## src/rtl/nibble_serial_alu_if.sv

```systemverilog
// Byte-wide request/result bundle between a requester and the nibble-serial ALU.
// The requester drives operands and start; the ALU returns ctrl/busy/done/q.
interface nibble_serial_alu_if;
    logic       start;
    logic [7:0] a;
    logic [7:0] b;
    logic       mode;
    logic       ctrl;
    logic       busy;
    logic       done;
    logic [8:0] q;

    modport master (
        output start, a, b, mode,
        input  ctrl, busy, done, q
    );

    modport slave (
        input  start, a, b, mode,
        output ctrl, busy, done, q
    );
endinterface

```

## src/rtl/nibble_serial_alu.sv

```systemverilog
// Sequential 8-bit add/subtract done as two 4-bit steps (low nibble, then high
// nibble with the inter-nibble carry held in a register); reassembles a 9-bit result.
module nibble_serial_alu (
    input logic                clk,
    input logic                rst,
    nibble_serial_alu_if.slave bus
);

    typedef enum logic [1:0] {StIdle, StLow, StHigh, StDone} state_e;

    state_e     state_q, state_d;
    logic [7:0] a_q, b_q;
    logic       mode_q;
    logic [3:0] r_lo_q;
    logic       c_q;
    logic [8:0] q_q;

    logic       load_op;
    logic       load_lo;
    logic       load_q;
    logic [7:0] bop;
    logic [4:0] s_lo;
    logic [4:0] s_hi;

    // Subtract is A + ~B + 1: the +1 enters as the low-nibble carry-in.
    always_comb begin
        bop  = mode_q ? ~b_q : b_q;
        s_lo = {1'b0, a_q[3:0]} + {1'b0, bop[3:0]} + {4'b0000, mode_q};
        s_hi = {1'b0, a_q[7:4]} + {1'b0, bop[7:4]} + {4'b0000, c_q};
    end

    always_comb begin
        state_d = state_q;
        load_op = 1'b0;
        load_lo = 1'b0;
        load_q  = 1'b0;
        unique case (state_q)
            StIdle: begin
                if (bus.start) begin
                    load_op = 1'b1;
                    state_d = StLow;
                end
            end
            StLow: begin
                load_lo = 1'b1;
                state_d = StHigh;
            end
            StHigh: begin
                load_q  = 1'b1;
                state_d = StDone;
            end
            StDone: begin
                state_d = StIdle;
            end
            default: begin
                state_d = StIdle;
            end
        endcase
    end

    always_ff @(posedge clk or posedge rst) begin
        if (rst) begin
            state_q <= StIdle;
        end else begin
            state_q <= state_d;
        end
    end

    always_ff @(posedge clk or posedge rst) begin
        if (rst) begin
            a_q    <= 8'h00;
            b_q    <= 8'h00;
            mode_q <= 1'b0;
        end else if (load_op) begin
            a_q    <= bus.a;
            b_q    <= bus.b;
            mode_q <= bus.mode;
        end
    end

    always_ff @(posedge clk or posedge rst) begin
        if (rst) begin
            r_lo_q <= 4'h0;
            c_q    <= 1'b0;
        end else if (load_lo) begin
            r_lo_q <= s_lo[3:0];
            c_q    <= s_lo[4];
        end
    end

    // q is sticky across IDLE; only the HIGH step or reset changes it.
    always_ff @(posedge clk or posedge rst) begin
        if (rst) begin
            q_q <= 9'h000;
        end else if (load_q) begin
            q_q <= {s_hi[4], s_hi[3:0], r_lo_q};
        end
    end

    assign bus.ctrl = (state_q == StHigh);
    assign bus.busy = (state_q != StIdle);
    assign bus.done = (state_q == StDone);
    assign bus.q    = q_q;

    a_done_one_cycle: assert property (@(posedge clk) disable iff (rst)
        bus.done |=> !bus.done);
    a_ctrl_only_busy: assert property (@(posedge clk) disable iff (rst)
        bus.ctrl |-> bus.busy);
    a_start_to_done: assert property (@(posedge clk) disable iff (rst)
        (state_q == StIdle && bus.start) |=> ##2 bus.done);

endmodule

```

## src/flat_wrapper.sv

```systemverilog
// flat-port wrapper written by rule: the top's interface ports become plain ports
module nibble_serial_alu_flat 
  (clk, rst, bus_start, bus_a, bus_b, bus_mode, bus_ctrl, bus_busy, bus_done, bus_q);
  nibble_serial_alu_if bus_i ();
  input logic clk;
  input logic rst;
  input wire logic [$bits(bus_i.start)-1:0] bus_start;
  input wire logic [$bits(bus_i.a)-1:0] bus_a;
  input wire logic [$bits(bus_i.b)-1:0] bus_b;
  input wire logic [$bits(bus_i.mode)-1:0] bus_mode;
  output wire logic [$bits(bus_i.ctrl)-1:0] bus_ctrl;
  output wire logic [$bits(bus_i.busy)-1:0] bus_busy;
  output wire logic [$bits(bus_i.done)-1:0] bus_done;
  output wire logic [$bits(bus_i.q)-1:0] bus_q;
  assign bus_i.start = bus_start;
  assign bus_i.a = bus_a;
  assign bus_i.b = bus_b;
  assign bus_i.mode = bus_mode;
  assign bus_ctrl = bus_i.ctrl;
  assign bus_busy = bus_i.busy;
  assign bus_done = bus_i.done;
  assign bus_q = bus_i.q;
  nibble_serial_alu u_core (.clk(clk), .rst(rst), .bus(bus_i));
endmodule
```

## config.mk

```make
export PLATFORM = ihp-sg13g2
export DESIGN_NAME = nibble_serial_alu_flat
export DESIGN_NICKNAME = d
export VERILOG_FILES = /design/src/rtl/nibble_serial_alu_if.sv /design/src/rtl/nibble_serial_alu.sv /design/src/flat_wrapper.sv
export SDC_FILE = /design/constraint.sdc
export NUM_CORES = 1
export LEC_CHECK = 0
export ABC_AREA = 1
export BUFFER_PORTS_ARGS = -buffer_cell sg13g2_buf_1
export CORE_MARGIN = 25
export CORE_UTILIZATION = 55
export DETAILED_ROUTE_END_ITERATION = 10
export PLACE_DENSITY = 0.81
export SLEW_MARGIN = 10
export SYNTH_ARGS = -nofsm -noshare
export SYNTH_HDL_FRONTEND = slang
export SYNTH_SLANG_ARGS = --single-unit
```

## constraint.sdc

```tcl
create_clock -name clk -period 1.6 [get_ports clk]
set_input_delay 0.32 -clock clk [delete_from_list [all_inputs] [get_ports clk]]
set_output_delay 0.32 -clock clk [all_outputs]
set_load 0.1 [all_outputs]
```

==> results of run 1 <==
## state kept, by name, indices dropped and copies added (netlist names)
| signal | cells |
|---|---|
| u_core.bus.q | 9 |
| u_core.a_q | 8 |
| u_core.b_q | 8 |
| u_core.r_lo_q | 4 |
| u_core.state_q | 2 |
| u_core.c_q | 1 |
| u_core.mode_q | 1 |
## cell families (layout without fill, tap and decap cells)
logic type             count (synthesis)  in the layout  synth area share (%)
AND/OR/NAND/NOR                       38             38                  10.8
flip-flops                            33             33                  56.7
AO/OA/AOI/OAI                         21             21                  7.06
buffers and inverters                 19             75                  5.41
XOR/XNOR                              18             18                  9.17
multiplexers                          17             17                  10.9
## stage by stage
stage                     util (%)  hold WS, ns
after global placement        63.9        0.278
after CTS                     67.4        0.265
after detailed placement      63.9        0.286
after global routing          67.4        0.264
final                         67.4        0.275
after floorplan                  -        0.265
## area by class of cell
cell class	count	area (um^2)	area share [%]
sequential	33	1620	49.3
multi-input combinational	94	1080	32.9
timing repair buffer	44	330	10.1
clock buffer	9	131	3.98
inverter	15	85.3	2.60
clock inverter	7	38.1	1.16
## routing by layer
metal,GRT usage (%),part of all wire (%),vias up
Metal4,0,2.3,2
Metal2,11.9,54,505
Metal5,0,0.042,-
Metal1,-,-,611
Metal3,7.73,44,29
## worst min path at each step
stage	depth (start not counted)	startpoint	end
after floorplan	1	u_core.state_q[0]	u_core.state_q[0]
after global placement	1	u_core.state_q[0]	u_core.state_q[0]
after detailed placement	2	u_core.r_lo_q[0]	u_core.bus.q[0]
after CTS	3	bus_a[1]	u_core.a_q[1]
after global routing	2	bus_a[7]	u_core.a_q[7]
final	3	bus_a[4]	u_core.a_q[4]
## synth_stat cells
master and number:
buf_16 1, buf_1 2, nand3_1 2, buf_2 1
xor2_1 5, o21ai_1 5, nor2_2 2, inv_1 13
a22oi_1 1, a21oi_1 13, and3_1 1, nand2_1 10
a21oi_2 1, mux2_1 16, nand2_2 1, mux2_2 1
nor2b_1 2, nand2b_1 4, dfrbpq_1 33, inv_2 2
xnor2_1 13, nor2_1 16, a21o_1 1
## worst max-delay path, stage by stage, from the launching register on
cell and delay (ns):
dfrbpq_1 0.20, buf_1 0.22, xnor2_1 0.18, xor2_1 0.15, o21ai_1 0.16, nand2_1 0.10
nand2_1 0.06, nand2_2 0.05, nand3_1 0.05, nand2_1 0.06
==> metrics.yaml, run 1 <==
critPathMaxFanout: 8
antenna_cells: 0
drt-total-wl_um: 4730
r2r_cells: 9
timing.rr.start: "u_core.mode_q"
syn2layout_area_growth_pct: 15.1
max_freq_ghz: 0.745
cts_setup_buffers: 0
ys_seq_area_share_pct: 56.7
start_util_pct: 58.6
status: "complete, no violations"
clock-root-buffer: "buf_4"
die_x_um: 122
layout-drive-gt1-share_pct: 9.41
wl_metal2_um: 2540
clock_latency_ns: 0.22
worst_slack_ns: 0.258
place_inst: 186
core-area_um2: 4870
die_h_um: 122
start_kind: "register"
firstDrtPassIters: 4
hold_viol: 0
drtIter0Drc: 76
final_cell_mix: "41 x buf_1, 33 x dfrbpq_1, 20 x inv_1"
cts_buffer_depth: 2
syn_inst: 146
dp_slack_ns: 0.286
final-setup-viol-count: 0
antenna_found_initial: 0
crit_end: "u_core.bus.q[7]"
final_nets: 217
maxSlewHeadroom_pct: 82.7
dpl-instance-area_um2: 3110
grt_usage_pct: 4.79
grt_first_pass_wirelength_um: 7390
syn_nets: 166
post_synth.cell_area_avg_um2: 19.5
path_clk_slew_ns: 0.04
rsz0062_at_grt: "no"
vias: 1147
drv_cap: 0
cts_tree: "done"
rows: 18
synth_seq_cells: 33
die-area_um2: 14900
worst_pin_slew_ns: 0.433
finClkSkew_ns: 0.00374
rr_endpoint: "u_core.bus.q[7]"
yosysUniqueCellTypes: 23
cp_data_arrival_time_ns: 1.44
critical_path.startpoint: "u_core.mode_q"
critPathKind: "reg2reg"
drv_fanout: 0
setup.worst_path.end_class: "register"
numCtsBuffers: 9
worst_ep_required_time_ns: 1.70
grt.overflow.total: 0
worstHoldPathType: "in2reg"
n_tap_cell: 0
r2r_slack_ns: 0.26
ys_warn_count: 1
tns_ns: 0
hpwl_um: 3810
finalInstanceArea_um2: 3280
cts_hold_buf: 0
drc_errors: 0
port-buffer-count: 31
cts.repair.resized: 0
metal4_length_um: 108
nFillCells: 225
synth_top_area_share_pct: 56.7
grt_pass1_vias: 1155
final_common_cell: "buf_1"
drv_slew: 0
route.metal3.wl_um: 2070
avgRoutedWirePerCell_um: 23.4
htree_levels: 3
ant_nets: 0
ios: 32
grt_start_max_net_pins: 9
place.gp.congestion: 0.479
synth_area_um2: 2850
synth_top_area_cell: "dfrbpq_1"
stdcell_count: 202
via_per_inst: 5.68
fin_crit_ns: 1.34
clock-sinks: 33
synth_area_leaders: "dfrbpq_1 57%, mux2_1 10%, xnor2_1 6.6%, a21oi_1 4.1%, nor2_1 4.1%"
post-route-period-util_pct: 83.8
Power of run 1 is left out: the tool's default activity adds up to more than one toggle a clock period on the data nets, which glitch-free logic cannot reach.
==> run 2: changes to the inputs <==
--- a/config.mk
+++ b/config.mk
@@ -8,9 +8,9 @@
 export ABC_AREA = 1
 export BUFFER_PORTS_ARGS = -buffer_cell sg13g2_buf_1
 export CORE_MARGIN = 25
-export CORE_UTILIZATION = 55
+export CORE_UTILIZATION = 49
 export DETAILED_ROUTE_END_ITERATION = 10
-export PLACE_DENSITY = 0.81
+export PLACE_DENSITY = 0.76
 export SLEW_MARGIN = 10
 export SYNTH_ARGS = -nofsm -noshare
 export SYNTH_HDL_FRONTEND = slang
==> constraint.sdc (replaced) <==
create_clock -name clk -period 1.1 [get_ports clk]
set_input_delay 0.22 -clock clk [delete_from_list [all_inputs] [get_ports clk]]
set_output_delay 0.22 -clock clk [all_outputs]
set_load 0.1 [all_outputs]
==> metrics.yaml, run 2 (synthesis results as in run 1) <==
worst_ep_required_time_ns: 1.20  # -0.50 ns
drt-total-wl_um: 5030  # +6.5%
drv_slew: 0  # unchanged
maxSlewHeadroom_pct: 90.8  # +8.1 points
rsz0062_at_grt: "yes"
finClkSkew_ns: 0.00473  # +0.000980 ns
setup.worst_path.end_class: "register"
path_cells: "xnor2_1 -> nand2_2 -> a21oi_2 -> o21ai_1 -> buf_1 -> xnor2_1 -> a21oi_1"
final_util_pct: 64.7  # -2.7 points
ios: 32  # unchanged
post-route-period-util_pct: 102  # +18 points
die_h_um: 126  # +3.5%
start_kind: "register"
ant_nets: 0  # unchanged
cts_tree: "done"
grt_first_pass_wirelength_um: 8010  # +8.3%
vias: 1169  # +1.9%
min_to: "u_core.a_q[4]"
fin_crit_ns: 1.12  # -0.224 ns
timing.rr.start: "u_core.mode_q"
worst_pin_slew_ns: 0.229  # -0.203 ns
die_x_um: 126  # +3.5%
drc_errors: 0  # unchanged
clock-sinks: 33  # unchanged
hold_viol: 0  # unchanged
holdPathStages: 3  # unchanged
path_clk_slew_ns: 0.04  # about the same
failed_checks: "negative setup slack"
crit_path_top_delay_cell: "dfrbpq_2"
final_common_cell: "buf_1"
layout-drive-gt1-share_pct: 18.8  # +9.4 points
core-area_um2: 5410  # +11%
die-area_um2: 15900  # +7.1%
drv_cap: 0  # unchanged
cts_buffer_depth: 2  # unchanged
rows: 19  # +1
grt_start_max_net_pins: 9  # unchanged
antenna_found_initial: 0  # unchanged
nFillCells: 285  # +27%
grt_pass1_vias: 1258  # +8.9%
critPathMaxFanout: 8  # unchanged
dpl-instance-area_um2: 3220  # +3.4%
via_per_inst: 5.36  # -5.6%
r2r_cells: 7  # -2
max_freq_ghz: 0.895  # +20%
place_inst: 190  # +2.2%
syn2layout_area_growth_pct: 22.8
antenna_cells: 0  # unchanged
cp_data_arrival_time_ns: 1.21  # -0.23 ns
grt_usage_pct: 4.69  # -0.095 points
critPathKind: "reg2reg"
final-setup-viol-count: 5  # +5
final_cell_mix: "41 x buf_1, 32 x dfrbpq_1, 20 x inv_1"
place.gp.congestion: 0.507  # +5.7%
clock_latency_ns: 0.22  # about the same
firstDrtPassIters: 4  # unchanged
grt.overflow.total: 0  # unchanged
htree_levels: 3  # unchanged
start_util_pct: 52.7  # -5.9 points
drv_fanout: 0  # unchanged
status: "finished, violations left"
hpwl_um: 3840  # +0.81%
avgRoutedWirePerCell_um: 23.1  # -1.3%
largest_reg_flops: 9  # unchanged
worstHoldPathType: "in2reg"
finalInstanceArea_um2: 3500  # +6.7%
n_tap_cell: 0  # unchanged
hold_slack_ns: 0.178  # -0.0973 ns
port-buffer-count: 31  # unchanged
hp-start: "bus_a[4]"
numCtsBuffers: 9  # unchanged
clock-root-buffer: "buf_4"
rr_endpoint: "u_core.bus.q[6]"
stdcell_count: 218  # +7.9%
worst_slack_ns: -0.0176  # -0.276 ns
slowest_delay_ns: 0.25  # +0.03 ns
r2r_slack_ns: -0.02  # -0.28 ns
path_common_cell: "xnor2_1"
drtIter0Drc: 74  # -2.6%
final_nets: 233  # +7.4%
run 2: cell types whose count changed in the layout (fill, tap and decap cells not counted), sizes merged:
cell,before,now
buf,53,69
run 2: layout make-up:
cell class | instances | area (um^2) | area share (%)
inverter | 15 | 85.3 | 2.44
clock buffer | 9 | 131 | 3.73
sequential | 33 | 1620 | 46.2
timing repair buffer | 60 | 530 | 15.1
multi-input combinational | 94 | 1100 | 31.4
clock inverter | 7 | 38.1 | 1.09
run 2: metrics by stage:
| stage | setup TNS, ns | setup slack, ns |
|---|---|---|
| final | -0.0521 | -0.0176 |
| after global routing | -0.603 | -0.144 |
| after CTS | -0.00837 | -0.00837 |
| after detailed placement | -0.421 | -0.116 |
| after global placement | -0.000430 | -0.000430 |
| after floorplan | 0 | 0.0646 |
run 2: worst max-delay path by stage:
| stage | start | end | slack (ns) | cells past startpoint |
|---|---|---|---|---|
| after floorplan | u_core.mode_q | u_core.r_lo_q[3] | 0.06 | 8 |
| after global placement | u_core.mode_q | u_core.bus.q[7] | -0.0004 | 8 |
| after detailed placement | u_core.mode_q | u_core.r_lo_q[3] | -0.12 | 7 |
| after CTS | u_core.mode_q | u_core.r_lo_q[3] | -0.008 | 7 |
| after global routing | u_core.mode_q | u_core.r_lo_q[2] | -0.14 | 8 |
| final | u_core.mode_q | u_core.bus.q[6] | -0.02 | 7 |
run 2: critical path, delay by kind of cell (launching register included):
family | cells | cell delay, ns
compound gates | 3 | 0.28
xor+xnor | 2 | 0.27
simple gates | 1 | 0.09
flops | 1 | 0.25
buf+inv | 1 | 0.11
run 2: layer usage:
layer   GRT usage, %  vias up  routed length (um)
Metal5             0        -                   0
Metal3          7.08       14                2090
Metal1             -      642                   -
Metal2          12.3      513                2870
Metal4             0        0                  74
run 2: repair_timing:
item / in CTS / in global routing
hold buffers: 0 / 0
setup buffers: 3 / 9
endpoints found under the hold margin: 0 / 0
resized for setup: 4 / 4
setup endpoints to repair: 7 / 19
pin swaps: 4 / 8
Power of run 2 is left out for the same reason.
==> run 3: changes to the inputs <==
--- a/config.mk
+++ b/config.mk
@@ -5,12 +5,12 @@
 export SDC_FILE = /design/constraint.sdc
 export NUM_CORES = 1
 export LEC_CHECK = 0
-export ABC_AREA = 1
 export BUFFER_PORTS_ARGS = -buffer_cell sg13g2_buf_1
 export CORE_MARGIN = 25
-export CORE_UTILIZATION = 49
+export CORE_UTILIZATION = 51
+export CTS_CLUSTER_SIZE = 7
 export DETAILED_ROUTE_END_ITERATION = 10
-export PLACE_DENSITY = 0.76
+export PLACE_DENSITY = 0.78
 export SLEW_MARGIN = 10
 export SYNTH_ARGS = -nofsm -noshare
 export SYNTH_HDL_FRONTEND = slang
==> metrics.yaml, run 3 <==
status: "finished, violations left"
failed_checks: "negative setup slack"
n_tap_cell: 0  # unchanged
critPathKind: "reg2reg"
start_kind: "register"
path_common_cell: "o21ai_1"
yosysMostFrequentCell: "dfrbpq_1"
clock-root-buffer: "buf_4"
clock-sinks: 33  # unchanged
cts_tree: "done"
dp_slack_ns: -0.0821  # +0.0341 ns
vias: 1400  # +20%
final_cell_mix: "43 x buf_1, 23 x dfrbpq_1, 21 x mux2_1"
drt-total-wl_um: 5770  # +15%
place_inst: 226  # +19%
worst_pin_slew_ns: 0.257  # +0.0272 ns
hold_viol: 0  # unchanged
synth_seq_cells: 33  # unchanged
post_synth.cell_area_avg_um2: 18.3  # -6.3%
synth_common_cells: "33 x dfrbpq_1, 21 x mux2_1, 18 x o21ai_1, 16 x nand2_1, 16 x xnor2_1"
yosys.area_share.simple_pct: 11.6  # +0.81 points
hp-start: "bus_start"
die_h_um: 129  # +2.2%
firstDrtPassIters: 4  # unchanged
rows: 20  # +1
cp_data_arrival_time_ns: 1.26  # +0.05 ns
setup.worst_path.end_class: "register"
avgRoutedWirePerCell_um: 23.5  # +1.6%
via_per_inst: 5.69  # +6.1%
drv_slew: 0  # unchanged
final-setup-viol-count: 3  # -2
post-route-period-util_pct: 105  # +3.7 points
clock_latency_ns: 0.22  # about the same
final_common_cell: "buf_1"
largest_reg_flops: 9  # unchanged
grt_first_pass_wirelength_um: 9260  # +16%
cts_buffer_depth: 2  # unchanged
rsz0062_at_grt: "yes"
fin_crit_ns: 1.16  # +0.0403 ns
grt_pass1_vias: 1475  # +17%
htree_levels: 3  # unchanged
final_nets: 261  # +12%
yosysUniqueCellTypes: 28  # +22%
maxSlewHeadroom_pct: 89.8  # -1.1 points
synth_xor_xnor_area_share_pct: 9.12  # -0.049 points
synth_compound_area_share_pct: 11.3  # +4.3 points
min_to: "u_core.state_q[0]"
die_x_um: 129  # +2.2%
synth_mux_area_share_pct: 12.6  # +1.7 points
start_util_pct: 53.8  # +1.2 points
synth_top_area_share_pct: 50.8  # -5.9 points
ys_seq_area_share_pct: 50.8  # -5.9 points
tns_ns: -0.114  # -0.0621 ns
die-area_um2: 16600  # +4.4%
syn2layout_area_growth_pct: 22.0
crit_path_top_delay_cell: "dfrbpq_2"
worst_slack_ns: -0.0579  # -0.0403 ns
r2r_slack_ns: -0.06  # -0.04 ns
syn_inst: 174  # +19%
slowest_delay_ns: 0.19  # -0.06 ns
grt_start_max_net_pins: 9  # unchanged
drv_fanout: 0  # unchanged
ys_warn_count: 1  # unchanged
ios: 32  # unchanged
synth_area_leaders: "dfrbpq_1 51%, mux2_1 12%, xnor2_1 7.3%, o21ai_1 5.1%, nand2_1 3.6%"
port-buffer-count: 31  # unchanged
timing.rr.start: "u_core.a_q[5]"
worstHoldPathType: "in2reg"
holdPathStages: 3  # unchanged
hpwl_um: 4520  # +18%
r2r_cells: 6  # -1
layout-drive-gt1-share_pct: 19.1  # +0.30 points
grt.overflow.total: 0  # unchanged
antenna_cells: 0  # unchanged
rr_endpoint: "u_core.bus.q[7]"
synth_top_area_cell: "dfrbpq_1"
place.gp.congestion: 0.474  # -6.4%
synth_comb_area_leader: "multiplexers"
critPathMaxFanout: 4  # -4
synth_area_um2: 3180  # +12%
hold_slack_ns: 0.183  # +0.00488 ns
drc_errors: 0  # unchanged
path_clk_slew_ns: 0.04  # about the same
numCtsBuffers: 9  # unchanged
syn_nets: 194  # +17%
grt_usage_pct: 5.14  # +0.44 points
max_freq_ghz: 0.864  # -3.5%
core-area_um2: 5910  # +9.3%
stdcell_count: 246  # +13%
finClkSkew_ns: 0.00536  # +0.000634 ns
worst_ep_required_time_ns: 1.21  # about the same
path_cells: "nand2b_1 -> a21o_1 -> o21ai_1 -> nand4_1 -> o21ai_1 -> mux2_1"
drtIter0Drc: 128  # +73%
ant_nets: 0  # unchanged
synth_flop_cell: "dfrbpq_1"
antenna_found_initial: 0  # unchanged
drv_cap: 0  # unchanged
## run 3: cell types whose count changed after synthesis, moves of 3 or more
cell,delta
a21oi_1,-3
nand2_1,+6
inv_1,-4
mux2_1,+5
nand2b_1,+3
buf_2,+4
nor2_1,-9
xnor2_1,+3
a221oi_1,+4
o21ai_1,+13
## run 3: area by class of cell
class | instances | area, um^2
Fill cell | 289 | 2030
Sequential cell | 33 | 1630
Multi-Input combinational cell | 122 | 1430
Timing Repair Buffer | 65 | 590
Clock buffer | 9 | 131
Inverter | 10 | 58.1
Clock inverter | 7 | 38.1
## run 3: worst max-delay path: cells and delay by family, from the launching register on
| family | cells | cell delay [ns] |
|---|---|---|
| DFF | 1 | 0.19 |
| AOI/OAI and AO/OA | 3 | 0.41 |
| muxes | 1 | 0.19 |
| and+or+nand+nor | 2 | 0.25 |
## run 3: per-stage QoR
stage | utilization [%] | area [um^2]
2_1_floorplan | - | 3210
3_3_place_gp | 61.6 | 3640
3_5_place_dp | 61.6 | 3640
4_1_cts | 64.7 | 3830
5_1_grt | 65.7 | 3880
6_report | 65.7 | 3880
## run 3: cells by family (layout without fill, tap and decap cells)
| kind of cell | after synthesis | in the layout |
|---|---|---|
| XOR/XNOR | 20 | 20 |
| AO/OA/AOI/OAI | 36 | 36 |
| buffers and inverters | 19 | 91 |
| multiplexers | 22 | 22 |
| AND/OR/NAND/NOR | 44 | 44 |
| flip-flops | 33 | 33 |
## run 3: timing repair
| action | CTS | global route |
|---|---|---|
| setup endpoints to repair | 6 | 7 |
| setup buffers | 1 | 3 |
| pin swaps | 4 | 5 |
| gates resized for setup | 5 | 9 |
| hold buffers | 0 | 0 |
## run 3: worst max path at each step
stage	start	to	slack [ns]	cells past startpoint
final	u_core.a_q[5]	u_core.bus.q[7]	-0.06	6
after global routing	u_core.a_q[5]	u_core.bus.q[7]	-0.11	6
after CTS	u_core.a_q[5]	u_core.bus.q[7]	-0.05	6
after detailed placement	u_core.b_q[5]	u_core.bus.q[7]	-0.08	6
after global placement	u_core.b_q[5]	u_core.bus.q[7]	0.02	6
after floorplan	u_core.b_q[5]	u_core.bus.q[7]	0.002	6
## run 3: routing by layer
layer | track usage [%] | wire (um)
Metal5 | 0 | 0
Metal4 | 0 | 88
Metal3 | 7.33 | 2250
Metal2 | 14.0 | 3430
Power of run 3 is left out for the same reason.
